[src/rtl/prog_loader_pkg.sv]
// Shared definitions for the program loader: state encoding, LED code
// shown while the CPU runs, and the default debounce length.
package prog_loader_pkg;

  typedef logic [1:0] state_t;

  localparam state_t ST_IDLE  = 2'd0;
  localparam state_t ST_WRITE = 2'd1;
  localparam state_t ST_RUN   = 2'd2;

  localparam logic [7:0] LED_RUN_CODE = 8'hFF;

  // 10 ms of stable level at 12 MHz
  localparam int DEBOUNCE_CYCLES_DEF = 120000;

endpackage

[src/rtl/prog_loader_btn_debounce.sv]
// Push-button conditioner: 2-flop synchronizer, consecutive-sample
// debouncer, and a single-cycle pulse on each accepted press.
module btn_debounce
  import prog_loader_pkg::*;
#(
  parameter int DEBOUNCE_CYCLES = DEBOUNCE_CYCLES_DEF
) (
  input  logic CLK_12MHz,
  input  logic RST,
  input  logic btn,
  output logic level,
  output logic press
);

  localparam int CNT_W = $clog2(DEBOUNCE_CYCLES) + 1;
  localparam logic [CNT_W-1:0] CNT_LAST = CNT_W'(DEBOUNCE_CYCLES - 1);

  logic sync_0;
  logic sync_1;
  logic [CNT_W-1:0] cnt;

  // Bring the raw button into the clock domain.
  always_ff @(posedge CLK_12MHz or posedge RST) begin
    if (RST) begin
      sync_0 <= 1'b0;
      sync_1 <= 1'b0;
    end else begin
      sync_0 <= btn;
      sync_1 <= sync_0;
    end
  end

  // Count consecutive samples that differ from the accepted level; any
  // sample matching the level restarts the count, so glitches are dropped.
  always_ff @(posedge CLK_12MHz or posedge RST) begin
    if (RST) begin
      cnt   <= '0;
      level <= 1'b0;
      press <= 1'b0;
    end else begin
      press <= 1'b0;
      if (sync_1 == level) begin
        cnt <= '0;
      end else if (cnt == CNT_LAST) begin
        cnt   <= '0;
        level <= sync_1;
        press <= sync_1;
      end else begin
        cnt <= cnt + CNT_W'(1);
      end
    end
  end

endmodule

[src/rtl/prog_loader.sv]
// Front-panel program loader: debounced buttons write DIP-switch bytes
// into program memory and start/stop the CPU.
//
// state    | meaning
// ---------+-----------------------------------------------------------
// ST_IDLE  | loading mode, CPU held, waiting for a load or run press
// ST_WRITE | mem_we high for one cycle, pointer advances
// ST_RUN   | CPU released, loads ignored, run press returns to loading
module prog_loader
  import prog_loader_pkg::*;
#(
  parameter int DEBOUNCE_CYCLES = DEBOUNCE_CYCLES_DEF,
  parameter int MEM_DEPTH       = 256
) (
  input  logic       CLK_12MHz,
  input  logic       RST,
  input  logic [7:0] data_in,
  input  logic       load_btn,
  input  logic       run_btn,
  output logic       mem_we,
  output logic [7:0] mem_addr,
  output logic [7:0] mem_wdata,
  output logic       cpu_hold,
  output logic       cpu_start,
  output logic       full,
  output logic [7:0] LED
);

  localparam logic [7:0] PTR_LAST = 8'(MEM_DEPTH - 1);

  state_t     state;
  logic [7:0] ptr;
  logic       run_pend;
  logic       load_level;
  logic       load_press;
  logic       run_level;
  logic       run_press;

  btn_debounce #(.DEBOUNCE_CYCLES(DEBOUNCE_CYCLES)) u_load_db (
    .CLK_12MHz (CLK_12MHz),
    .RST       (RST),
    .btn       (load_btn),
    .level     (load_level),
    .press     (load_press)
  );

  btn_debounce #(.DEBOUNCE_CYCLES(DEBOUNCE_CYCLES)) u_run_db (
    .CLK_12MHz (CLK_12MHz),
    .RST       (RST),
    .btn       (run_btn),
    .level     (run_level),
    .press     (run_press)
  );

  // Loader sequencing; run presses take priority over loads, and a run
  // press seen mid-write is parked until the write has finished.
  always_ff @(posedge CLK_12MHz or posedge RST) begin
    if (RST) begin
      state     <= ST_IDLE;
      ptr       <= 8'd0;
      full      <= 1'b0;
      run_pend  <= 1'b0;
      mem_we    <= 1'b0;
      mem_addr  <= 8'd0;
      mem_wdata <= 8'd0;
      cpu_hold  <= 1'b1;
      cpu_start <= 1'b0;
    end else begin
      mem_we    <= 1'b0;
      cpu_start <= 1'b0;
      case (state)
        ST_IDLE: begin
          if (run_press || run_pend) begin
            state     <= ST_RUN;
            run_pend  <= 1'b0;
            cpu_hold  <= 1'b0;
            cpu_start <= 1'b1;
          end else if (load_press && !full) begin
            mem_addr  <= ptr;
            mem_wdata <= data_in;
            mem_we    <= 1'b1;
            state     <= ST_WRITE;
          end
        end
        ST_WRITE: begin
          if (ptr == PTR_LAST) begin
            ptr  <= 8'd0;
            full <= 1'b1;
          end else begin
            ptr <= ptr + 8'd1;
          end
          if (run_press) begin
            run_pend <= 1'b1;
          end
          state <= ST_IDLE;
        end
        ST_RUN: begin
          if (run_press) begin
            state    <= ST_IDLE;
            cpu_hold <= 1'b1;
            ptr      <= 8'd0;
            full     <= 1'b0;
          end
        end
        default: state <= ST_IDLE;
      endcase
    end
  end

  // Front-panel LEDs: next write address, or the run code while running.
  always_comb begin
    LED = ptr;
    if (state == ST_RUN) begin
      LED = LED_RUN_CODE;
    end
  end

endmodule

[config.mk]
export PLATFORM = asap7
export DESIGN_NAME = prog_loader
export DESIGN_NICKNAME = d
export VERILOG_FILES = /design/src/rtl/prog_loader_pkg.sv /design/src/rtl/prog_loader_btn_debounce.sv /design/src/rtl/prog_loader.sv
export SDC_FILE = /design/constraint.sdc
export NUM_CORES = 1
export LEC_CHECK = 0
export ABC_CLOCK_PERIOD_IN_PS = 272
export BUFFER_PORTS_ARGS = -buffer_cell BUFx2_ASAP7_75t_R
export CAP_MARGIN = 25
export CORE_ASPECT_RATIO = 1.75
export CORE_MARGIN = 1.2
export CORE_UTILIZATION = 40
export CORNER = BC
export DETAILED_ROUTE_END_ITERATION = 7
export PLACE_DENSITY = 0.62
export SETUP_SLACK_MARGIN = 15.0
export SLEW_MARGIN = 20
export SYNTH_ARGS = -nofsm -noshare
export SYNTH_HDL_FRONTEND = slang
export SYNTH_SLANG_ARGS = --single-unit
[constraint.sdc]
# times in ps, capacitances in fF
create_clock -name CLK_12MHz -period 272 [get_ports CLK_12MHz]
set_input_delay 54.4 -clock CLK_12MHz [delete_from_list [all_inputs] [get_ports CLK_12MHz]]
set_output_delay 54.4 -clock CLK_12MHz [all_outputs]
set_load 5 [all_outputs]
After elaboration in Yosys (flattened, before gate mapping)
Index checks and enable logic that the tools add are counted.
- register bits after elaboration: 75
- bits of input ports: 12
- output and inout port bits: 28
- logic and storage cells: 80
- add/sub/neg operators: 3
- eq/ne operators: 12
- mux-type cells: 28
- bitwise operators: 3
- reduce and logical (&&, ||, !) cells: 15
- operators with widths (kind ; count):
    2-to-1 mux 18 bit ; 4
    adder 18 x 1 -> 18 bit, second input constant ; 2
    == test 18 x 17 -> 1 bit, second input constant ; 2
    2-to-1 mux 8 bit ; 3
    one-hot mux 8 bit (2 select lines) ; 1
    2-to-1 mux 1 bit ; 13
    AND reduction 3 bit ; 4
    adder 8 x 1 -> 8 bit, second input constant ; 1
    == test 8 bit, second input constant ; 1
    AND reduction 2 bit ; 4
    2-to-1 mux 2 bit ; 3
    one-hot mux 1 bit (2 select lines) ; 3
    nonzero test 2 bit ; 3
    != test 2 x 1 -> 1 bit, second input constant ; 2
    != test 2 bit, second input constant ; 2
    one-hot mux 2 bit (2 select lines) ; 1
    != test 3 bit, second input constant ; 1
    inverter 1 bit ; 3
    == test 1 bit ; 2
    == test 2 x 1 -> 1 bit, second input constant ; 1
    == test 2 bit, second input constant ; 1
    zero test 2 bit ; 1
    logical AND 1 bit ; 1
    zero test 1 bit ; 1
    logical OR 1 bit ; 1

Longest topological paths before layout
Gate-level depths: netlist of run 1.
- depth after elaboration: 5
- depth in mapped cells: 8
- mapped depth without buffers: 5

Cells and area by module
A second synthesis of run 1 with hierarchy kept.
- cells, all modules: 392
- area, all modules: 57.591 um^2
- by module, submodules not included (module ; times used ; cells an instance ; area an instance (um^2) ; sequential area each (um^2)):
    btn_debounce ; 2 ; 109 ; 16.607 ; 8.340
    prog_loader ; 1 ; 174 ; 24.378 ; 11.751

Worst setup path before layout of run 1
Ideal clock, no wire load.
- kind: reg2out
- start: reg state[1]
- end: out LED[0]
- arrival: 137.7 ps
- data required time: 217.6 ps
- path slack: 79.9 ps
- cell stages (with the launch flop): 4
- buffers on the path: 1
- path through: DFFASRHQNx1 INVx1 BUFx2 AO21x1
- word-level cells in the longest chain between the ends: 2
- ends and longest elaborated chain (item ; line ; text):
    from (decl) ; prog_loader.sv:31 ; state_t state;
    from (signal assigned) ; prog_loader.sv:59 ; state <= ST_IDLE;
    from (signal assigned) ; prog_loader.sv:74 ; state <= ST_RUN;
    from (signal assigned) ; prog_loader.sv:82 ; state <= ST_WRITE;
    == test 2 bit ; prog_loader.sv:113 ; if (state == ST_RUN) begin
    2-to-1 mux 8 bit ; prog_loader.sv:113 ;
    to (decl) ; prog_loader.sv:26 ; output logic [7:0] LED
Every way passes these cells.

Worst setup path after layout of run 1
- start: reg state[1]
- end: out LED[3]
Same word-level chain as after synthesis.

==> flow_metrics.tcl, run 1 <==
set metrics [dict create \
    outcome "completed" \
    die_w_um 11.3 \
    synth_top_area_frac 0.517 \
    grt_pass1_wl_um 1620 \
    min_path_type "in2reg" \
    setup_ws_ps 22.8 \
    drt-total-wl_um 953 \
    worst_pin_slew_ps 114 \
    wl_per_cell_um 1.61 \
    end_kind "output pin" \
    ys_seq_area_frac 0.517 \
    cts_sinks 75 \
    nets 486 \
    coreArea_um2 133 \
    async_flop_share 1.00 \
    slew_violations 0 \
    setup_viol 0 \
    critical_path_class "reg2out" \
    synth.area.top_cells "DFFASRHQNx1 (52%), NAND2x1 (5.7%), AND3x1 (4.6%), INVx1 (4.0%), OA21x2 (3.9%)" \
    maxCapViolations 0 \
    vias 3595 \
    drive_above_1_share 0.263 \
    cts_setup_buffers 0 \
    ys_top_cells_by_count "DFFASRHQNx1 (75), INVx1 (50), NAND2x1 (36)" \
    drc 0 \
    finalSetupTns_ps 0 \
    initial_utilization 0.413 \
    row_count 56 \
    finalCritPeriodShare 0.916 \
    rsz0062_at_grt "no" \
    synth_comb_area_leader "simple AND/OR/NAND/NOR gates" \
    seqPwrFrac 0.400 \
    htree_levels 3 \
    ir_drop_mv 2.93 \
    pre_cts_slack_ps 46.3 \
    clk_pin_slew_ps 17 \
    finClkSkew_ps 3.26 \
    combPwrFrac 0.058 \
    final_area_um2 65.1 \
    power_switching_mw 0.176 \
    worstPathCellList "INVx2 -> BUFx3 -> AO21x1 -> BUFx2" \
    leakagePower_nw 29.8 \
    clk_latency_ps 47 \
    placed_area_um2 63.0 \
    numCtsBuffers 9 \
    min_period_ps 249 \
    grt_pass1_vias 3561 \
    wirelength_m2_um 325 \
    design.portCount 40 \
    syn_area_um2 55.0 \
    first_iter_violations 65 \
    synth_xor_area_frac 0.0204 \
    hold-worst-slack_ps 4.70 \
    fp.dieH_um 17.9 \
    cts_root_buf "BUFx4" \
    hold_viol_final 0 \
    clock_path_buffers 2 \
    dr.pass1.iters 2 \
    postSynthCellCount 364 \
    cpMaxStageDelayCell "DFFASRHQNx1" \
    relSlewSlack 0.644 \
    synth-main-ff-cell "DFFASRHQNx1" \
    synthAdderAreaFrac 0 \
    grt_max_degree 35 \
    worst-path-max-fanout 10 \
    hpwl_um 717 \
    worst_ep_required_time_ps 218 \
    place_inst 575 \
    dieArea_um2 202 \
    synth_area_leader_cell "DFFASRHQNx1" \
    powerDensity_nw_per_um2 9310 \
    ys_types 35 \
    ys_ff_latch 75 \
    syn_area_per_cell_um2 0.151 \
    syn2layout_area_growth_pct 18.3 \
    synthSimpleGateAreaFrac 0.265 \
    fmax_ghz 4.01 \
    portBuffers 39 \
    switching_share 0.291 \
    slowest_delay_ps 61 \
    ant_nets 0 \
    grt_usage 0.0607 \
    cp-start-kind "register" \
    cell_internal_pwr_mw 0.429 \
    gp_congestion 0.567 \
    wl_m4_um 58 \
    yosysWarningCount 1 \
    wl_m3_um 537 \
    layout.cells.non_filler 591 \
    synth.most_common_cell "DFFASRHQNx1" \
    cts_tree "done" \
    synth_compound_area_frac 0.122 \
    cp_data_arrival_time_ps 195 \
    vias_per_cell 6.08 \
    overflow 0 \
    diodes 0 \
    clkPwrFrac 0.542 \
]
-- cells by family (layout without fill, tap and decap cells) --
family | Yosys count | in the layout
flip-flops | 75 | 75
other | 1 | 75
AND/OR/NAND/NOR | 153 | 153
XOR/XNOR | 7 | 7
buffers and inverters | 70 | 111
AO/OA/AOI/OAI | 58 | 58
-- layer usage --
metal  vias up  part of all wire  track usage
M1        1383                 -            -
M2        2037              0.34        0.118
M3         144              0.56        0.137
M4          31             0.061       0.0152
M5           0             0.033       0.0232
M6           0                 0            0
M7           -                 0            0
-- critical path: cells and delay by family (launching register included) --
family	cells	cell delay [ps]
AOI/OAI and AO/OA	1	16
buffers and inverters	3	69
DFF	1	61
-- flip-flops by register name (all words and copies together), names as in the netlist --
register / cells
u_load_db.cnt: 18
u_run_db.cnt: 18
mem_addr: 8
mem_wdata: 8
ptr: 8
state: 2
cpu_hold: 1
cpu_start: 1
full: 1
mem_we: 1
run_pend: 1
u_load_db.level: 1
u_load_db.press: 1
u_load_db.sync_0: 1
u_load_db.sync_1: 1
u_run_db.level: 1
u_run_db.press: 1
u_run_db.sync_0: 1
u_run_db.sync_1: 1
-- final cells by class --
cell class | instances | area, µm²
tie cells | 75 | 3.28
clock inverters | 2 | 0.160
flip-flops and latches | 75 | 28.4
clock buffers | 14 | 1.91
fillers | 705 | 68.0
multi-input cells | 218 | 22.4
well taps | 112 | 3.27
repair buffers | 44 | 3.28
inverters | 51 | 2.32
-- per-stage QoR --
step	util	power, mW
6_report	0.489	0.606
5_1_grt	0.489	0.628
4_1_cts	0.489	0.612
3_5_place_dp	0.473	0.284
3_3_place_gp	0.473	0.284
2_1_floorplan	-	0.276
-- power by group through the flow --
stage	combinational, mW	sequential [mW]	clock (mW)
after floorplan	0.0278	0.249	0
after global placement	0.0346	0.249	0
after detailed placement	0.0348	0.249	0
after CTS	0.0349	0.242	0.335
after global routing	0.0375	0.242	0.348
final	0.0349	0.242	0.328
-- final timing paths --
kind | from | end | slack (ps) | depth (start not counted)
worst max-delay path | state[1] | LED[3] | 23 | 4
worst min-delay path | run_btn | u_run_db.sync_0 | 5 | 1
worst max register to register | u_run_db.cnt[0] | u_run_db.cnt[12] | 50 | 4
worst min register to register | u_run_db.sync_0 | u_run_db.sync_1 | 31 | 1
max in group asynchronous | RST | u_load_db.cnt[12] | 177 | 3
min in group asynchronous | RST | u_load_db.cnt[1] | 24 | 2
-- timing repair --
action	in CTS	in global routing
hold buffers	0	0
resized for setup	1	0
endpoints found under the setup margin	7	0
-- cells in the final DEF (no fill, tap or decap), types with 4 or more instances in the layout --
cell type    instances
BUFx3                5
DFFASRHQNx1         75
BUFx4                9
NAND2x1             36
AND4x1               4
INVx1               48
OA21x2              21
BUFx2               39
OAI21x1             14
AO21x1              10
OR2x2               11
AND2x2               9
XOR2x2               7
TIEHIx1             75
AND3x1              29
OR5x1               14
OR4x1               17
OR3x1               15
NOR2x1               6
No activity file was read; power rests on OpenSTA's default activity.
==> run 2, diff against run 1 <==
--- a/config.mk
+++ b/config.mk
@@ -5,6 +5,7 @@
 export SDC_FILE = /design/constraint.sdc
 export NUM_CORES = 1
 export LEC_CHECK = 0
+export ABC_AREA = 1
 export ABC_CLOCK_PERIOD_IN_PS = 272
 export BUFFER_PORTS_ARGS = -buffer_cell BUFx2_ASAP7_75t_R
 export CAP_MARGIN = 25
==> run 2 against run 1 <==
First-iteration DRC count rose by 110%. Clock-buffer cell count shrank 5. Flip-flop and latch count is the same. Wire length down 1.5%. Critical endpoint is now LED[7]. Largest power group is now sequential cells. Non-clock buffer count did not move. Cell count rose by 9.6%.
==> flow_metrics.tcl, run 2 <==
set metrics [dict create \
    setup_viol 0 \
    num-fill-cells 765 \
    worst_pin_slew_ps 93.6 \
    hpwl_um 729 \
    cp-start-kind "register" \
    top_regs "u_load_db.cnt (18), u_run_db.cnt (18)" \
    cts_root_buf "BUFx4" \
    ys_top_cells_by_count "INVx1 (79), DFFASRHQNx1 (75), NAND2x1 (60)" \
    worst-path-max-fanout 10 \
    dr.pass1.iters 4 \
    ys_seq_area_frac 0.496 \
    clkPwrFrac 0.461 \
    end_kind "output pin" \
    dieArea_um2 209 \
    grt_pass1_wl_um 1620 \
    cpMaxStageDelayCell "DFFASRHQNx1" \
    clock_path_buffers 2 \
    ys_ff_latch 75 \
    drc 0 \
    grt_max_degree 30 \
    fmax_ghz 4.51 \
    portBuffers 39 \
    postSynthCellCount 404 \
    finClkSkew_ps 3.90 \
    synth.area.top_cells "DFFASRHQNx1 (50%), NAND2x1 (9.2%), NOR2x1 (7.8%), OAI21x1 (6.1%), INVx1 (6.0%)" \
    slew_violations 0 \
    min_path_type "in2reg" \
    synth.most_common_cell "INVx1" \
    wl_m4_um 57 \
    power_switching_mw 0.187 \
    design.portCount 40 \
    coreArea_um2 140 \
    ys_types 32 \
    finalSetupTns_ps 0 \
    gp_congestion 0.577 \
    switching_share 0.347 \
    clk_pin_slew_ps 18 \
    htree_levels 3 \
    first_iter_violations 134 \
    cell_internal_pwr_mw 0.352 \
    critical_path_class "reg2out" \
    cts_sinks 75 \
    grt_usage 0.0588 \
    initial_utilization 0.408 \
    relSlewSlack 0.707 \
    mostFrequentLayoutCell "INVx1" \
    layout.core_utilization 0.486 \
    wl_m3_um 531 \
    numCtsBuffers 9 \
    ir_drop_mv 2.62 \
    drive_above_1_share 0.179 \
    synth_area_leader_cell "DFFASRHQNx1" \
    syn2layout_area_growth_pct 19.1 \
    die_w_um 11.4 \
    ant_nets 0 \
    drt-total-wl_um 939 \
    syn_area_um2 57.3 \
    cts_setup_buffers 0 \
    hold_viol_final 0 \
    synth_top_area_frac 0.496 \
    vias_per_cell 5.40 \
    cts_hold_buf 0 \
    maxCapViolations 0 \
    worstPathCellList "INVx2 -> AO21x1 -> BUFx2" \
    fp.dieH_um 18.2 \
    overflow 0 \
    async_flop_share 1.00 \
    final_cell_mix "INVx1 (78), DFFASRHQNx1 (75), TIEHIx1 (75)" \
    grt_pass1_vias 3505 \
    combPwrFrac 0.069 \
    wl_per_cell_um 1.45 \
    finalCritPeriodShare 0.815 \
    syn_area_per_cell_um2 0.142 \
    wirelength_m2_um 329 \
    cp_data_arrival_time_ps 167 \
    seqPwrFrac 0.470 \
    worst_ep_required_time_ps 218 \
    min_period_ps 222 \
    cts_resized 0 \
    cts_tree "done" \
    clk_latency_ps 48 \
    outcome "completed" \
    diodes 0 \
    synth-main-ff-cell "DFFASRHQNx1" \
    vias 3502 \
    yosysWarningCount 1 \
    slowest_delay_ps 55 \
    r2r_slack_ps 72 \
    powerDensity_nw_per_um2 7910 \
    rsz0062_at_grt "no" \
    leakagePower_nw 30.7 \
    nets 540 \
    row_count 58 \
]
## run 2: kinds of logic (layout without fill, tap and decap cells)
| kind of cell | Yosys count | after routing | synth area share |
|---|---|---|---|
| buffers and inverters | 87 | 141 | 0.0710 |
| xor gates and xnor gates | 10 | 10 | 0.0280 |
| DFF | 75 | 75 | 0.496 |
| AOI/OAI and AO/OA | 70 | 70 | 0.134 |
| other | 1 | 75 | 0.000763 |
| and+or+nand+nor | 161 | 161 | 0.270 |
## run 2: power by group through the flow
| stage | sequential, mW | combinational (mW) | clock (mW) |
|---|---|---|---|
| floorplan | 0.261 | 0.0293 | 0 |
| global placement | 0.261 | 0.0374 | 0 |
| CTS | 0.254 | 0.0378 | 0.256 |
| finish | 0.253 | 0.0375 | 0.249 |
| detailed placement | 0.261 | 0.0377 | 0 |
| global route | 0.253 | 0.0407 | 0.268 |
## run 2: cell type report
class | count | area [µm²] | area share
Sequential cell | 75 | 28.4 | 0.417
Multi-Input combinational cell | 241 | 24.8 | 0.363
Inverter | 82 | 3.66 | 0.0536
Tap cell | 116 | 3.38 | 0.0496
Timing Repair Buffer | 44 | 3.28 | 0.0481
Tie cell | 75 | 3.28 | 0.0481
Clock buffer | 9 | 0.919 | 0.0135
Clock inverter | 6 | 0.510 | 0.00748
## run 2: worst paths after layout
path                                      start          endpoint  cells past startpoint
worst max-delay path                   state[1]            LED[7]                      3
worst max register to register         state[0]            ptr[6]                      5
min in group asynchronous                   RST  u_run_db.cnt[10]                      2
worst min register to register  u_run_db.sync_0   u_run_db.sync_1                      1
max in group asynchronous                   RST  u_load_db.cnt[1]                      3
worst min-delay path                    run_btn   u_run_db.sync_0                      1
## run 2: per-stage QoR
stage,cell area (µm²),std cells,hold WS (ps),total power [mW],worst slack (ps)
global placement,66.8,633,30.9,0.299,81.7
CTS,68.2,648,2.84,0.547,50.0
global route,68.2,648,1.37,0.562,44.9
detailed placement,66.8,633,31.5,0.299,76.2
finish,68.2,648,4.08,0.540,50.3
floorplan,60.6,478,30.8,0.291,20.3
## run 2: per-layer routing
metal  track usage  up-vias
M7               0        -
M6               0        0
M5          0.0185        2
M4          0.0143       23
M3           0.138      123
M2           0.114     1937
M1               -     1417
## run 2: worst max-delay path, delay by kind of cell (launching register included)
| family | cells | cell delay [ps] |
|---|---|---|
| flip-flops | 1 | 55 |
| AO/OA/AOI/OAI | 1 | 23 |
| buffers and inverters | 2 | 41 |
==> run 3, diff against run 2 <==
--- a/config.mk
+++ b/config.mk
@@ -6,7 +6,7 @@
 export NUM_CORES = 1
 export LEC_CHECK = 0
 export ABC_AREA = 1
-export ABC_CLOCK_PERIOD_IN_PS = 272
+export ABC_CLOCK_PERIOD_IN_PS = 221
 export BUFFER_PORTS_ARGS = -buffer_cell BUFx2_ASAP7_75t_R
 export CAP_MARGIN = 25
 export CORE_ASPECT_RATIO = 1.75
==> constraint.sdc (replaced) <==
# times in ps, capacitances in fF
create_clock -name CLK_12MHz -period 221 [get_ports CLK_12MHz]
set_input_delay 44.2 -clock CLK_12MHz [delete_from_list [all_inputs] [get_ports CLK_12MHz]]
set_output_delay 44.2 -clock CLK_12MHz [all_outputs]
set_load 5 [all_outputs]
==> run 3 against run 2 <==
Non-clock buffer count is 15 higher. Critical path depth stayed put. Cell count is 2.5% higher. Clock power is 25% higher. Combinational power is 29% higher. Setup slack worse by 31 ps. Total power is 24% higher. Via count is 3.2% higher. Die area stayed put. Largest cell class unchanged. Sequential share of layout area is 0.91 points lower. Clock-buffer cell count is 1 higher.
==> flow_metrics.tcl, run 3 (synthesized netlist as in run 2, its figures left out) <==
set metrics [dict create \
    portBuffers 39 \
    worst_ep_required_time_ps 177 \
    ant_nets 0 \
    dr.pass1.iters 4 \
    fp.dieH_um 18.2 \
    combPwrFrac 0.072 \
    cts_sinks 75 \
    critical_path_class "reg2out" \
    drt-total-wl_um 951 \
    grt_pass1_wl_um 1660 \
    min_period_ps 202 \
    setup_ws_ps 19.3 \
    leakagePower_nw 33.0 \
    overflow 0 \
    end_kind "output pin" \
    numCtsBuffers 9 \
    layout.core_utilization 0.497 \
    slew_violations 0 \
    cp_data_arrival_time_ps 158 \
    grt_usage 0.0599 \
    wl_m3_um 521 \
    pre_cts_slack_ps 35.8 \
    drive_above_1_share 0.203 \
    seqPwrFrac 0.465 \
    p_total_mw 0.672 \
    final_cell_mix "INVx1 (78), DFFASRHQNx1 (75), TIEHIx1 (75)" \
    worst-path-max-fanout 3 \
    cts_tree "done" \
    power_switching_mw 0.232 \
    clk_latency_ps 48 \
    ir_drop_mv 3.01 \
    place_inst 635 \
    first_iter_violations 96 \
    clkPwrFrac 0.463 \
    grt_pass1_vias 3701 \
    relSlewSlack 0.751 \
    outcome "completed" \
    hpwl_um 730 \
    coreArea_um2 140 \
    setup_viol 0 \
    maxCapViolations 0 \
    mostFrequentLayoutCell "INVx1" \
    fmax_ghz 4.96 \
    powerDensity_nw_per_um2 9630 \
    cp-start-kind "register" \
    vias_per_cell 5.44 \
    layout.cells.non_filler 664 \
    diodes 0 \
    die_w_um 11.4 \
    cell_internal_pwr_mw 0.440 \
    rsz0062_at_grt "no" \
    vias 3615 \
    hold_viol_final 0 \
    row_count 58 \
    design.portCount 40 \
    initial_utilization 0.408 \
    finClkSkew_ps 3.66 \
    placed_area_um2 67.2 \
    finalSetupTns_ps 0 \
    switching_share 0.345 \
    syn2layout_area_growth_pct 21.7 \
    htree_levels 3 \
    clk_pin_slew_ps 20 \
    min_path_type "in2reg" \
    top_regs "u_load_db.cnt (18), u_run_db.cnt (18)" \
    clock_path_buffers 2 \
    wirelength_m2_um 348 \
    dieArea_um2 209 \
    wl_per_cell_um 1.43 \
    hold-worst-slack_ps 5.36 \
    nets 555 \
    finalCritPeriodShare 0.913 \
    gp_congestion 0.585 \
    wl_m4_um 56 \
    final_area_um2 69.8 \
    worst_pin_slew_ps 79.5 \
    grt_max_degree 34 \
    cts_root_buf "BUFx4" \
    drc 0 \
]
[run 3: cell type report]
type,count,area (µm²)
Tie cell,75,3.28
Clock buffer,10,0.991
Multi-Input combinational cell,241,24.8
Timing Repair Buffer,59,4.74
Inverter,82,3.66
Clock inverter,6,0.496
Tap cell,116,3.38
Sequential cell,75,28.4
Fill cell,779,70.6
[run 3: timing repair]
item / in CTS / in global routing
hold buffers: 2 / 0
setup endpoints to repair: 8 / 3
cloned: 0 / 0
endpoints found under the hold margin: 2 / 0
resized for setup: 0 / 0
pin swaps: 0 / 0
setup buffers: 5 / 6
[run 3: power groups by stage]
stage | clock, mW | sequential [mW] | combinational, mW
detailed placement | 0 | 0.322 | 0.0477
finish | 0.311 | 0.312 | 0.0484
CTS | 0.320 | 0.312 | 0.0485
global route | 0.335 | 0.312 | 0.0522
floorplan | 0 | 0.321 | 0.0361
global placement | 0 | 0.322 | 0.0475
[run 3: final timing paths]
path | slack (ps) | endpoint | depth (start not counted) | start
max reg2reg | 25 | mem_wdata[3] | 7 | state[0]
min in group asynchronous | 10 | u_run_db.cnt[12] | 2 | RST
max in group asynchronous | 153 | u_run_db.cnt[0] | 3 | RST
max | 19 | LED[7] | 3 | ptr[7]
min | 5 | mem_wdata[7] | 3 | data_in[7]
min reg2reg | 31 | u_run_db.sync_1 | 1 | u_run_db.sync_0
[run 3: critical path: stages (launching register included)]
cell	delay, ps
DFFASRHQNx1	48
INVx1	17
AO21x1	22
BUFx2	21
[run 3: per-layer routing]
layer / GRT usage / vias to the layer above / part of all wire
M6: 0 / 0 / 0
M1: - / 1448 / -
M7: 0 / - / 0
M2: 0.117 / 2002 / 0.37
M3: 0.138 / 136 / 0.55
M4: 0.0139 / 29 / 0.059
M5: 0.0222 / 0 / 0.026
